===== src/rtl/mig_ui_fifo.sv =====
// rtl/mig_ui_fifo.sv - first-word-fall-through sync FIFO used for the command and write-data queues
module mig_ui_fifo #(
  parameter int W     = 8,
  parameter int DEPTH = 4
) (
  input  logic         clk,
  input  logic         rst,
  input  logic         push,
  input  logic [W-1:0] push_data,
  input  logic         pop,
  output logic [W-1:0] pop_data,
  output logic         full,
  output logic         empty
);
  localparam int AW = $clog2(DEPTH);

  logic [W-1:0] store [DEPTH];
  logic [AW:0]  wr_ptr;
  logic [AW:0]  rd_ptr;

  // Extra pointer bit distinguishes full from empty when the index bits match.
  assign empty    = (wr_ptr == rd_ptr);
  assign full     = (wr_ptr[AW] != rd_ptr[AW]) && (wr_ptr[AW-1:0] == rd_ptr[AW-1:0]);
  assign pop_data = store[rd_ptr[AW-1:0]];

  always_ff @(posedge clk or posedge rst) begin
    if (rst) begin
      wr_ptr <= '0;
      rd_ptr <= '0;
    end else begin
      if (push && !full) wr_ptr <= wr_ptr + {{AW{1'b0}}, 1'b1};
      if (pop && !empty) rd_ptr <= rd_ptr + {{AW{1'b0}}, 1'b1};
    end
  end

  always_ff @(posedge clk) begin
    if (push && !full) store[wr_ptr[AW-1:0]] <= push_data;
  end

endmodule


===== config.mk =====
export PLATFORM = asap7
export DESIGN_NAME = mig_ui_fifo
export DESIGN_NICKNAME = d
export VERILOG_FILES = /design/src/rtl/mig_ui_fifo.sv
export SDC_FILE = /design/constraint.sdc
export NUM_CORES = 1
export LEC_CHECK = 0
export BUFFER_PORTS_ARGS = -buffer_cell BUFx4_ASAP7_75t_R
export CORE_MARGIN = 1
export CORE_UTILIZATION = 60
export CORNER = BC
export DETAILED_ROUTE_END_ITERATION = 16
export PLACE_DENSITY_LB_ADDON = 0.3
export REMOVE_ABC_BUFFERS = 1
export SYNTH_ARGS = -nofsm -noshare
export SYNTH_HDL_FRONTEND = slang
export SYNTH_SLANG_ARGS = --single-unit
export TNS_END_PERCENT = 1

===== constraint.sdc =====
# times in ps, capacitances in fF
create_clock -name clk -period 440 [get_ports clk]
set_clock_uncertainty 15 [all_clocks]
set_input_delay 44 -clock clk [delete_from_list [all_inputs] [get_ports clk]]
set_output_delay 44 -clock clk [all_outputs]
set_load 0.5 [all_outputs]

==> qor.json, run 1 <==
{
  "post-cts-setup-buffers": {"value": 0},
  "crit_path_top_delay_cell": {"value": "DFFASRHQNx1"},
  "sequential_fraction_of_the_synthesis_area": {"value": 41.9, "unit": "%"},
  "cts.sink_count": {"value": 38},
  "ios": {"value": 22},
  "routed_wire_length_per_instance": {"value": 1.62, "unit": "um"},
  "worst-setup-path-type": {"value": "register to output pin"},
  "number_of_h_tree_levels": {"value": 2},
  "cp.buffers_inverters": {"value": 3},
  "pwr_density_cell": {"value": 26200, "unit": "nW/um^2"},
  "worst_path_dominant_cell_family": {"value": "buffers and inverters"},
  "p_total": {"value": 816, "unit": "uW"},
  "cts_made_buffers": {"value": 5},
  "cts_tree": {"value": "done"},
  "drcViolationCount": {"value": 0},
  "timing.max_cap.violations": {"value": 0},
  "critical_path_required_time": {"value": 381, "unit": "ps"},
  "rsz_0062_raised_after_global_routing": {"value": "false"},
  "tns": {"value": 0, "unit": "ps"},
  "placeableCoreArea": {"value": 43.7, "unit": "um^2"},
  "status": {"value": "finished, final reports clean"},
  "portBuffers": {"value": 21},
  "netlist-cell-type-count": {"value": 24},
  "cp_cell_sequence": {"value": "BUFx3, XNOR2x1, NAND3x2, INVx4, BUFx4"},
  "post-route-period-util": {"value": 68.7, "unit": "%"},
  "max_clock_freq": {"value": 3310, "unit": "MHz"},
  "dp_hpwl": {"value": 315, "unit": "um"},
  "synth-seq-cells": {"value": 38},
  "grt_pass1_vias": {"value": 1744},
  "height_of_the_chip": {"value": 8.79, "unit": "um"},
  "crit_arrival": {"value": 243, "unit": "ps"},
  "postRouteWirelength": {"value": 466, "unit": "um"},
  "reg2reg_slack": {"value": 180, "unit": "ps"},
  "die_width": {"value": 8.79, "unit": "um"},
  "hold_viol_final": {"value": 0},
  "worst_skew_pair.late_latency": {"value": 38, "unit": "ps"},
  "n_antenna_cell": {"value": 0},
  "cts_hold_repair_buffers": {"value": 1},
  "drt_pre_antenna_iters": {"value": 3},
  "dr_total_vias": {"value": 1909},
  "static-leakage-power": {"value": 0.0178, "unit": "uW"},
  "grt_first_pass_wirelength": {"value": 777, "unit": "um"},
  "worstHoldPathType": {"value": "input pin to register"},
  "rows": {"value": 24},
  "worstPathMaxFanout": {"value": 35},
  "finalNetCount": {"value": 250},
  "timing.final.setup_violations": {"value": 0},
  "syn-instance-count": {"value": 216},
  "avgViaCountPerCell": {"value": 6.65},
  "clk_transition_reported_paths": {"value": 28, "unit": "ps"},
  "worst_setup_path_end_kind": {"value": "output pin"},
  "initial_utilization": {"value": 63.3, "unit": "%"},
  "synth.avg_cell_area": {"value": 0.128, "unit": "um^2"},
  "post_layout_min_period": {"value": 302, "unit": "ps"},
  "max-clock-path-buffers": {"value": 2},
  "grt_usage": {"value": 8.04, "unit": "%"},
  "final_max_slew_viol_count": {"value": 0},
  "worst-slew-pin-transition": {"value": 83.9, "unit": "ps"},
  "summed_instance_area_of_the_synthesized_netlist": {"value": 27.7, "unit": "um^2"},
  "count_of_cells_resized_by_post_cts_repair": {"value": 0},
  "grt_max_degree": {"value": 36},
  "drtAntennaViolNets": {"value": 0},
  "globalRouteOverflowTotal": {"value": 0},
  "areaGrowthSynthToFinish": {"value": 12.3, "unit": "%"},
  "synthesis.yosys.warnings": {"value": 1},
  "worstSetupStartpointType": {"value": "register"},
  "critical_path.max_stage_delay": {"value": 42, "unit": "ps"},
  "clock-root-buffer": {"value": "BUFx2"},
  "max-slew-margin-rel": {"value": 73.8, "unit": "%"},
  "peakVddDrop": {"value": 4.89, "unit": "mV"},
  "place.gp.congestion": {"value": 0.498},
  "layout-drive-gt1-share": {"value": 30.5, "unit": "%"},
  "initialDrtViolationCount": {"value": 31},
  "die-area": {"value": 77.3, "unit": "um^2"}
}
## cells in the mapped netlist
cell	instances	area [um^2]
XOR2x2	1	0.160
AND3x1	10	0.875
OA21x2	19	1.94
OA211x2	10	1.17
TIEHIx1	1	0.0437
NOR2x1	3	0.262
AND2x2	3	0.262
DFFHQNx1	32	9.33
NAND3x1	1	0.160
XNOR2x2	4	0.642
DFFASRHQNx1	6	2.27
INVx1	30	1.31
OR5x1	1	0.117
BUFx4f	1	0.117
BUFx2	10	0.729
NAND2x1	26	2.27
BUFx6f	2	0.292
AND4x1	16	1.63
OR4x2	2	0.233
AO31x2	1	0.233
XNOR2x1	2	0.350
AO21x1	33	2.89
INVx4	1	0.0875
NAND3x2	1	0.292
## cell type report
type	count	area (um^2)
Inverter	31	1.40
Clock buffer	6	0.481
Tap cell	48	1.40
Timing Repair Buffer	23	2.30
Multi-Input combinational cell	133	13.5
Tie cell	6	0.262
Fill cell	237	12.7
Sequential cell	38	11.6
Clock inverter	2	0.146
## worst reg2reg max path: stages (launching register included)
cell and delay [ps]:
DFFASRHQNx1 42, BUFx3 38, XNOR2x1 39, NAND3x2 45, INVx4 17, OR4x2 44, AO21x1 20
## layout by cell type, fill, tap and decap left out, drive strengths merged, types with 3 or more instances in the layout
master / count
AND3: 10
AO21: 33
TIEHI: 6
INV: 33
DFFASRHQN: 6
BUF: 29
NOR2: 3
OA211: 10
AND4: 16
DFFHQN: 32
NAND2: 26
OA21: 19
XNOR2: 6
AND2: 3
## kinds of logic after synthesis
family                    Yosys count  share of synthesized area, %
xor gates and xnor gates            7                          4.16
AOI/OAI and AO/OA                  63                          22.5
other                               1                         0.158
DFF                                38                          41.9
and+or+nand+nor                    63                          22.1
buffers and inverters              44                          9.17
## per-stage QoR
stage	instance area [um^2]	instances	hold WS, ps	setup WS [ps]	utilization [%]
2_1_floorplan	26.8	208	26.6	141	-
3_3_place_gp	30.4	278	29.3	185	69.5
3_5_place_dp	30.4	278	29.6	180	69.5
4_1_cts	31.1	287	7.76	141	71.1
5_1_grt	31.1	287	6.08	124	71.1
6_report	31.1	287	7.97	138	71.1
## sequential cells by signal, summed over array words and instances (netlist names)
register,flops
store,32
rd_ptr,3
wr_ptr,3
## where the power goes
part           internal [uW]  total, uW  switching (uW)  leakage, uW
Clock                   23.4       68.6            45.2     0.000402
Combinational            246        453             207       0.0117
Sequential               246        295            48.7      0.00563
Total                    515        816             301       0.0178
## worst paths after layout
kind                       cells after the start               endpoint                  start
setup / recovery                               5                   full  rd_ptr[1]$_DFFE_PP0P_
hold / removal                                 2  store[0][7]$_DFFE_PP_           push_data[7]
setup reg to reg                               6  store[2][1]$_DFFE_PP_  rd_ptr[1]$_DFFE_PP0P_
hold reg to reg                                2  store[3][2]$_DFFE_PP_  store[3][2]$_DFFE_PP_
max in group asynchronous                      3  rd_ptr[2]$_DFFE_PP0P_                    rst
min in group asynchronous                      3  rd_ptr[0]$_DFFE_PP0P_                    rst
## routing by layer
metal  track usage, %  wire length (um)
M2               17.8               179
M3               15.5               224
M4               3.49                49
M5               2.47                13
M6                  0                 0
M7                  0                 0
(Power assumes the default switching activity.)
==> run 2: changes to the inputs <==
--- a/config.mk
+++ b/config.mk
@@ -7,7 +7,7 @@
 export LEC_CHECK = 0
 export BUFFER_PORTS_ARGS = -buffer_cell BUFx4_ASAP7_75t_R
 export CORE_MARGIN = 1
-export CORE_UTILIZATION = 60
+export CORE_UTILIZATION = 58
 export CORNER = BC
 export DETAILED_ROUTE_END_ITERATION = 16
 export PLACE_DENSITY_LB_ADDON = 0.3
==> constraint.sdc (replaced) <==
# times in ps, capacitances in fF
create_clock -name clk -period 300 [get_ports clk]
set_clock_uncertainty 15 [all_clocks]
set_input_delay 30 -clock clk [delete_from_list [all_inputs] [get_ports clk]]
set_output_delay 30 -clock clk [all_outputs]
set_load 0.5 [all_outputs]
==> run 2 against run 1 <==
Flip-flop and latch count is the same. Largest cell class unchanged. Register-to-register slack worse by 110 ps. Combinational power grew 52%. Via count rose by 1.1%. Critical path depth did not move. Clock power is 45% higher. Die area grew 2.7%. Design area grew 3.0%. Utilization down 1.9 points. Sequential power is 43% higher.
==> qor.json, run 2 (synthesized netlist as in run 1, its figures left out) <==
{
  "layout.cells.most_common": {"value": "AO21x1"},
  "max_clock_freq": {"value": 4070, "unit": "MHz"},
  "rsz_0062_raised_after_global_routing": {"value": "false"},
  "place.gp.congestion": {"value": 0.499, "change": "+0.12%"},
  "ios": {"value": 22, "change": "unchanged"},
  "crit_path_top_delay_cell": {"value": "DFFASRHQNx1"},
  "die_width": {"value": 8.91, "unit": "um", "change": "+1.3%"},
  "reg2reg_slack": {"value": 73, "unit": "ps", "change": "-107 ps"},
  "drcViolationCount": {"value": 0, "change": "unchanged"},
  "portBuffers": {"value": 21, "change": "unchanged"},
  "cp_cell_sequence": {"value": "BUFx6f, XNOR2x1, NAND2x1, NOR2x1, BUFx4"},
  "postRouteWirelength": {"value": 470, "unit": "um", "change": "+0.86%"},
  "pwr_density_cell": {"value": 37800, "unit": "nW/um^2", "change": "+44%"},
  "worst_setup_path_end_kind": {"value": "output pin"},
  "n_antenna_cell": {"value": 0, "change": "unchanged"},
  "holdWs": {"value": 5.16, "unit": "ps", "change": "-2.81 ps"},
  "placed_area": {"value": 30.7, "unit": "um^2", "change": "+0.96%"},
  "clk_transition_reported_paths": {"value": 30, "unit": "ps", "change": "+2 ps"},
  "grt_first_pass_wirelength": {"value": 795, "unit": "um", "change": "+2.3%"},
  "cts.sink_count": {"value": 38, "change": "unchanged"},
  "worst_skew_pair.late_latency": {"value": 41, "unit": "ps", "change": "+2 ps"},
  "routed_wire_length_per_instance": {"value": 1.57, "unit": "um", "change": "-3.5%"},
  "layout-drive-gt1-share": {"value": 33.6, "unit": "%", "change": "+3.1 points"},
  "grt_usage": {"value": 7.92, "unit": "%", "change": "-0.12 points"},
  "placeableCoreArea": {"value": 46.3, "unit": "um^2", "change": "+5.8%"},
  "tns": {"value": 0, "unit": "ps", "change": "unchanged"},
  "dp_hpwl": {"value": 322, "unit": "um", "change": "+2.0%"},
  "timing.final.setup_violations": {"value": 0, "change": "unchanged"},
  "number_of_h_tree_levels": {"value": 2, "change": "unchanged"},
  "cts_tree": {"value": "done"},
  "peakVddDrop": {"value": 6.09, "unit": "mV", "change": "+25%"},
  "num-fill-cells": {"value": 239, "change": "+0.84%"},
  "post-route-worst-setup-slack": {"value": 54.3, "unit": "ps", "change": "-83.5 ps"},
  "most-common-layout-cells": {"value": "AO21x1, DFFHQNx1, INVx1"},
  "initial_utilization": {"value": 59.8, "unit": "%", "change": "-3.5 points"},
  "count_of_cells_resized_by_post_cts_repair": {"value": 0, "change": "unchanged"},
  "die-area": {"value": 79.3, "unit": "um^2", "change": "+2.7%"},
  "dr_total_vias": {"value": 1930, "change": "+1.1%"},
  "max-clock-path-buffers": {"value": 2, "change": "unchanged"},
  "clock-root-buffer": {"value": "BUFx2"},
  "static-leakage-power": {"value": 0.0184, "unit": "uW", "change": "+3.6%"},
  "hold_viol_final": {"value": 0, "change": "unchanged"},
  "finalNetCount": {"value": 261, "change": "+4.4%"},
  "rows": {"value": 25, "change": "+4.2%"},
  "avgViaCountPerCell": {"value": 6.43, "change": "-3.3%"},
  "post_layout_min_period": {"value": 246, "unit": "ps"},
  "final_cell_area_excluding_filler_cells": {"value": 32.0, "unit": "um^2", "change": "+3.0%"},
  "status": {"value": "finished, final reports clean"},
  "critical_path.max_stage_delay": {"value": 46, "unit": "ps", "change": "+4 ps"},
  "worstSetupStartpointType": {"value": "register"},
  "globalRouteOverflowTotal": {"value": 0, "change": "unchanged"},
  "drtAntennaViolNets": {"value": 0, "change": "unchanged"},
  "worstHoldPathType": {"value": "input pin to register"},
  "cts_made_buffers": {"value": 5, "change": "unchanged"},
  "post-route-period-util": {"value": 81.9, "unit": "%"},
  "grt_pass1_vias": {"value": 1801, "change": "+3.3%"},
  "initialDrtViolationCount": {"value": 36, "change": "+16%"},
  "worst-setup-path-type": {"value": "register to output pin"},
  "largest_register_ffs": {"value": 32, "change": "unchanged"},
  "critical_path_required_time": {"value": 255, "unit": "ps", "change": "-126 ps"},
  "crit_arrival": {"value": 201, "unit": "ps", "change": "-43 ps"},
  "areaGrowthSynthToFinish": {"value": 15.7, "unit": "%"},
  "final_max_slew_viol_count": {"value": 0, "change": "unchanged"},
  "height_of_the_chip": {"value": 8.91, "unit": "um", "change": "+1.3%"},
  "timing.max_cap.violations": {"value": 0, "change": "unchanged"},
  "worst-slew-pin-transition": {"value": 61.4, "unit": "ps", "change": "-22.5 ps"},
  "worst_setup_timing_slack_at_the_placement_stage": {"value": 71.9, "unit": "ps", "change": "-108 ps"},
  "drt_pre_antenna_iters": {"value": 4, "change": "+1"},
  "grt_max_degree": {"value": 36, "change": "unchanged"},
  "max-slew-margin-rel": {"value": 80.8, "unit": "%", "change": "+7.0 points"},
  "worstPathMaxFanout": {"value": 35, "change": "unchanged"}
}
run 2: changes by cell type in the layout (fill, tap and decap cells not counted), sizes merged:
cell,before,now
BUF,29,39
INV,33,34
run 2: path summary, 6_finish.rpt:
| path | startpoint | to | cells after the start |
|---|---|---|---|
| worst max-delay path | rd_ptr[1]$_DFFE_PP0P_ | empty | 5 |
| worst min-delay path | push_data[0] | store[0][0]$_DFFE_PP_ | 3 |
| worst max register to register | rd_ptr[1]$_DFFE_PP0P_ | store[3][4]$_DFFE_PP_ | 6 |
| worst min register to register | store[3][3]$_DFFE_PP_ | store[3][3]$_DFFE_PP_ | 2 |
| max in group asynchronous | rst | wr_ptr[1]$_DFFE_PP0P_ | 4 |
| min in group asynchronous | rst | wr_ptr[0]$_DFFE_PP0P_ | 4 |
run 2: critical path, delay by kind of cell, from the launching register on:
kind,cells,cell delay [ps]
buf+inv,2,44
flops,1,46
xor+xnor,1,31
simple gates,2,38
run 2: report_power, final:
part / total (uW) / leakage (uW) / internal [uW] / switching [uW]
clock network: 99.7 / 0.000397 / 29.4 / 70.3
registers: 423 / 0.00563 / 361 / 62.3
logic: 687 / 0.0124 / 370 / 317
run 2: per-layer routing:
metal | global-route usage, % | up-vias | wire (um)
M7 | 0 | - | 0
M6 | 0 | 0 | 0
M5 | 2.31 | 0 | 13
M4 | 2.73 | 18 | 47
M3 | 16.0 | 108 | 225
M2 | 17.5 | 1020 | 183
M1 | - | 784 | -
run 2: per-stage QoR:
stage | total power, uW | std cells | util, %
global route | 1250 | 300 | 69.2
global placement | 1100 | 282 | 66.3
detailed placement | 1110 | 282 | 66.3
CTS | 1210 | 300 | 69.2
floorplan | 963 | 208 | -
finish | 1210 | 300 | 69.2
run 2: cell type report:
| type | count | area (um^2) | share of cell area [%] |
|---|---|---|---|
| Sequential cell | 38 | 11.6 | 36.2 |
| Inverter | 31 | 1.40 | 4.37 |
| Multi-Input combinational cell | 133 | 13.5 | 42.1 |
| Tie cell | 6 | 0.262 | 0.820 |
| Timing Repair Buffer | 34 | 3.19 | 9.97 |
| Tap cell | 50 | 1.46 | 4.55 |
| Clock inverter | 3 | 0.248 | 0.774 |
| Clock buffer | 5 | 0.365 | 1.14 |
run 2: timing repair:
item                                    in CTS  in global routing
hold endpoints to repair                    14                  0
setup buffers                                0                  0
endpoints found under the setup margin       0                  0
hold buffers                                10                  0
==> run 3: changes to the inputs <==
--- a/config.mk
+++ b/config.mk
@@ -7,7 +7,7 @@
 export LEC_CHECK = 0
 export BUFFER_PORTS_ARGS = -buffer_cell BUFx4_ASAP7_75t_R
 export CORE_MARGIN = 1
-export CORE_UTILIZATION = 58
+export CORE_UTILIZATION = 53
 export CORNER = BC
 export DETAILED_ROUTE_END_ITERATION = 16
 export PLACE_DENSITY_LB_ADDON = 0.3
==> constraint.sdc (replaced) <==
# times in ps, capacitances in fF
create_clock -name clk -period 220 [get_ports clk]
set_clock_uncertainty 15 [all_clocks]
set_input_delay 22 -clock clk [delete_from_list [all_inputs] [get_ports clk]]
set_output_delay 22 -clock clk [all_outputs]
set_load 0.5 [all_outputs]
==> run 3 against run 2 <==
The flow now finishes with violations (setup timing). Clock-buffer cell count up 1. Design area up 2.9%. Total power grew 37%. Die area is 7.3% higher. Final cell count is 4.3% higher. Utilization down 3.8 points. Flip-flop and latch count is the same. Register-to-register slack got worse by 63 ps.
==> qor.json, run 3 (synthesized netlist as in run 1, its figures left out) <==
{
  "initial_utilization": {"value": 54.9, "unit": "%", "change": "-4.9 points"},
  "initialDrtViolationCount": {"value": 27, "change": "-25%"},
  "worstHoldPathType": {"value": "input pin to asynchronous set/reset pin"},
  "drcViolationCount": {"value": 0, "change": "unchanged"},
  "rows": {"value": 26, "change": "+4.0%"},
  "groute.layer.m3.usage": {"value": 15.8, "unit": "%", "change": "-0.15 points"},
  "use_m2": {"value": 16.7, "unit": "%", "change": "-0.79 points"},
  "pwr_density_cell": {"value": 50300, "unit": "nW/um^2", "change": "+33%"},
  "dp_hpwl": {"value": 322, "unit": "um", "change": "+0.19%"},
  "regToRegStartpoint": {"value": "rd_ptr[2]$_DFFE_PP0P_"},
  "place.gp.congestion": {"value": 0.498, "change": "-0.10%"},
  "post-route-period-util": {"value": 101, "unit": "%"},
  "worst-slew-pin-transition": {"value": 63.5, "unit": "ps", "change": "+2.14 ps"},
  "dr_total_vias": {"value": 1961, "change": "+1.6%"},
  "worst-path-stages": {"value": 5, "change": "unchanged"},
  "worst_setup_timing_slack_at_the_placement_stage": {"value": 10.4, "unit": "ps", "change": "-61.4 ps"},
  "crit_arrival": {"value": 186, "unit": "ps", "change": "-14 ps"},
  "ios": {"value": 22, "change": "unchanged"},
  "cts_made_buffers": {"value": 5, "change": "unchanged"},
  "grt_pass1_vias": {"value": 1840, "change": "+2.2%"},
  "worst-setup-path-type": {"value": "register to output pin"},
  "grt_max_degree": {"value": 35, "change": "-2.8%"},
  "timing.final.setup_violations": {"value": 8, "change": "+8"},
  "worst_setup_path_startpoint": {"value": "rd_ptr[1]$_DFFE_PP0P_"},
  "critical_path.max_stage_delay": {"value": 48, "unit": "ps", "change": "+2 ps"},
  "number_of_h_tree_levels": {"value": 2, "change": "unchanged"},
  "static-leakage-power": {"value": 0.0190, "unit": "uW", "change": "+3.1%"},
  "critical_path_required_time": {"value": 183, "unit": "ps", "change": "-72 ps"},
  "critPathCapture": {"value": "pop_data[0]"},
  "gr-usage-m4": {"value": 2.38, "unit": "%", "change": "-0.35 points"},
  "clk_transition_reported_paths": {"value": 24, "unit": "ps", "change": "-5 ps"},
  "tns": {"value": -15.2, "unit": "ps", "change": "-15.2 ps"},
  "max-clock-path-buffers": {"value": 2, "change": "unchanged"},
  "die-area": {"value": 85.1, "unit": "um^2", "change": "+7.3%"},
  "postRouteWirelength": {"value": 499, "unit": "um", "change": "+6.2%"},
  "cp_cell_sequence": {"value": "BUFx10, NAND2x1, OA211x2, AO21x1, BUFx4"},
  "post-route-worst-setup-slack": {"value": -3.24, "unit": "ps", "change": "-57.5 ps"},
  "placeableCoreArea": {"value": 50.4, "unit": "um^2", "change": "+8.9%"},
  "worst_setup_path_end_kind": {"value": "output pin"},
  "areaGrowthSynthToFinish": {"value": 19.1, "unit": "%"},
  "worst_path_dominant_cell_family": {"value": "flip-flops"},
  "portBuffers": {"value": 21, "change": "unchanged"},
  "final_max_slew_viol_count": {"value": 0, "change": "unchanged"},
  "die_width": {"value": 9.23, "unit": "um", "change": "+3.6%"},
  "n_antenna_cell": {"value": 0, "change": "unchanged"},
  "drt_pre_antenna_iters": {"value": 2, "change": "-2"},
  "cts.sink_count": {"value": 38, "change": "unchanged"},
  "status": {"value": "finished, violations left"},
  "drtAntennaViolNets": {"value": 0, "change": "unchanged"},
  "crit_path_top_delay_cell": {"value": "DFFASRHQNx1"},
  "peakVddDrop": {"value": 11.0, "unit": "mV", "change": "+80%"},
  "grt_usage": {"value": 7.79, "unit": "%", "change": "-0.14 points"},
  "number_of_cells_on_the_worst_reg_to_reg_path": {"value": 5, "change": "-1"},
  "clock-root-buffer": {"value": "BUFx2"},
  "finalNetCount": {"value": 273, "change": "+4.6%"},
  "max_clock_freq": {"value": 4480, "unit": "MHz"},
  "worstPathMaxFanout": {"value": 34, "change": "-2.9%"},
  "layout.cells.most_common": {"value": "AO21x1"},
  "finalCoreUtilization": {"value": 65.4, "unit": "%", "change": "-3.8 points"},
  "worst_skew_pair.late_latency": {"value": 38, "unit": "ps", "change": "-2 ps"},
  "most-common-layout-cells": {"value": "AO21x1, DFFHQNx1, INVx1"},
  "post_layout_min_period": {"value": 223, "unit": "ps"},
  "largest_register_ffs": {"value": 32, "change": "unchanged"},
  "cp.buffers_inverters": {"value": 2, "change": "unchanged"},
  "avgViaCountPerCell": {"value": 6.27, "change": "-2.6%"},
  "reg2reg_slack": {"value": 10, "unit": "ps", "change": "-63 ps"},
  "routed_wire_length_per_instance": {"value": 1.59, "unit": "um", "change": "+1.8%"},
  "hold_viol_final": {"value": 0, "change": "unchanged"},
  "timing.max_cap.violations": {"value": 0, "change": "unchanged"},
  "globalRouteOverflowTotal": {"value": 0, "change": "unchanged"},
  "cts_tree": {"value": "done"},
  "worstSetupStartpointType": {"value": "register"},
  "reg_to_reg_endpoint": {"value": "store[3][6]$_DFFE_PP_"},
  "height_of_the_chip": {"value": 9.23, "unit": "um", "change": "+3.6%"},
  "rsz_0062_raised_after_global_routing": {"value": "true"},
  "grt_first_pass_wirelength": {"value": 837, "unit": "um", "change": "+5.3%"},
  "layout-drive-gt1-share": {"value": 36.4, "unit": "%", "change": "+2.8 points"},
  "holdWs": {"value": 0.418, "unit": "ps", "change": "-4.74 ps"},
  "failing_checks": {"value": "setup timing"},
  "top_usage_layer": {"value": "M2"},
  "max-slew-margin-rel": {"value": 80.1, "unit": "%", "change": "-0.67 points"}
}
run 3: changes by cell type in the layout (fill, tap and decap cells not counted), sizes merged:
cell	delta
BUF	+13
INV	-2
run 3: how the worst min path moves through the flow:
| stage | from | end | cells after the start |
|---|---|---|---|
| 2_1_floorplan | rst | rd_ptr[0]$_DFFE_PP0P_ | 1 |
| 3_3_place_gp | rst | rd_ptr[2]$_DFFE_PP0P_ | 2 |
| 3_5_place_dp | rst | rd_ptr[2]$_DFFE_PP0P_ | 2 |
| 4_1_cts | rst | rd_ptr[2]$_DFFE_PP0P_ | 4 |
| 5_1_grt | rst | rd_ptr[2]$_DFFE_PP0P_ | 4 |
| 6_report | rst | rd_ptr[2]$_DFFE_PP0P_ | 4 |
run 3: routing by layer:
layer	wire length [um]	vias to the layer above
M1	-	808
M2	189	1027
M3	246	108
M4	43	18
M5	19	0
M6	0	0
M7	0	-
run 3: power breakdown:
| part | total (uW) | leakage [uW] | switching, uW | internal, uW |
|---|---|---|---|---|
| Sequential | 565 | 0.00563 | 73.0 | 492 |
| Combinational | 975 | 0.0131 | 451 | 524 |
| Clock | 119 | 0.000277 | 81.8 | 37.7 |
run 3: cell type report:
cell class              count  area [um^2]
multi-input cells         133         13.5
well taps                  52         1.52
inverters                  31         1.41
flip-flops and latches     38         11.6
tie cells                   6        0.262
clock buffers               6        0.437
clock inverters             1       0.0437
fillers                   275         17.5
repair buffers             46         4.18
run 3: through the flow:
step                std cells  power, uW  area [um^2]
floorplan                 208       1310         26.8
global placement          286       1520         30.9
detailed placement        286       1530         30.9
CTS                       311       1660         32.8
global route              313       1720         33.0
finish                    313       1660         33.0
run 3: what timing repair did:
item                       in CTS  in global routing
pin swaps                       1                  0
resized for setup               3                  0
hold buffers                   17                  2
setup endpoints to repair       8                  9
setup buffers                   1                  0
hold endpoints to repair       39                  2
run 3: worst min-delay path: cells and delay by family:
family | cells | cell delay, ps
buffers and inverters | 4 | 57
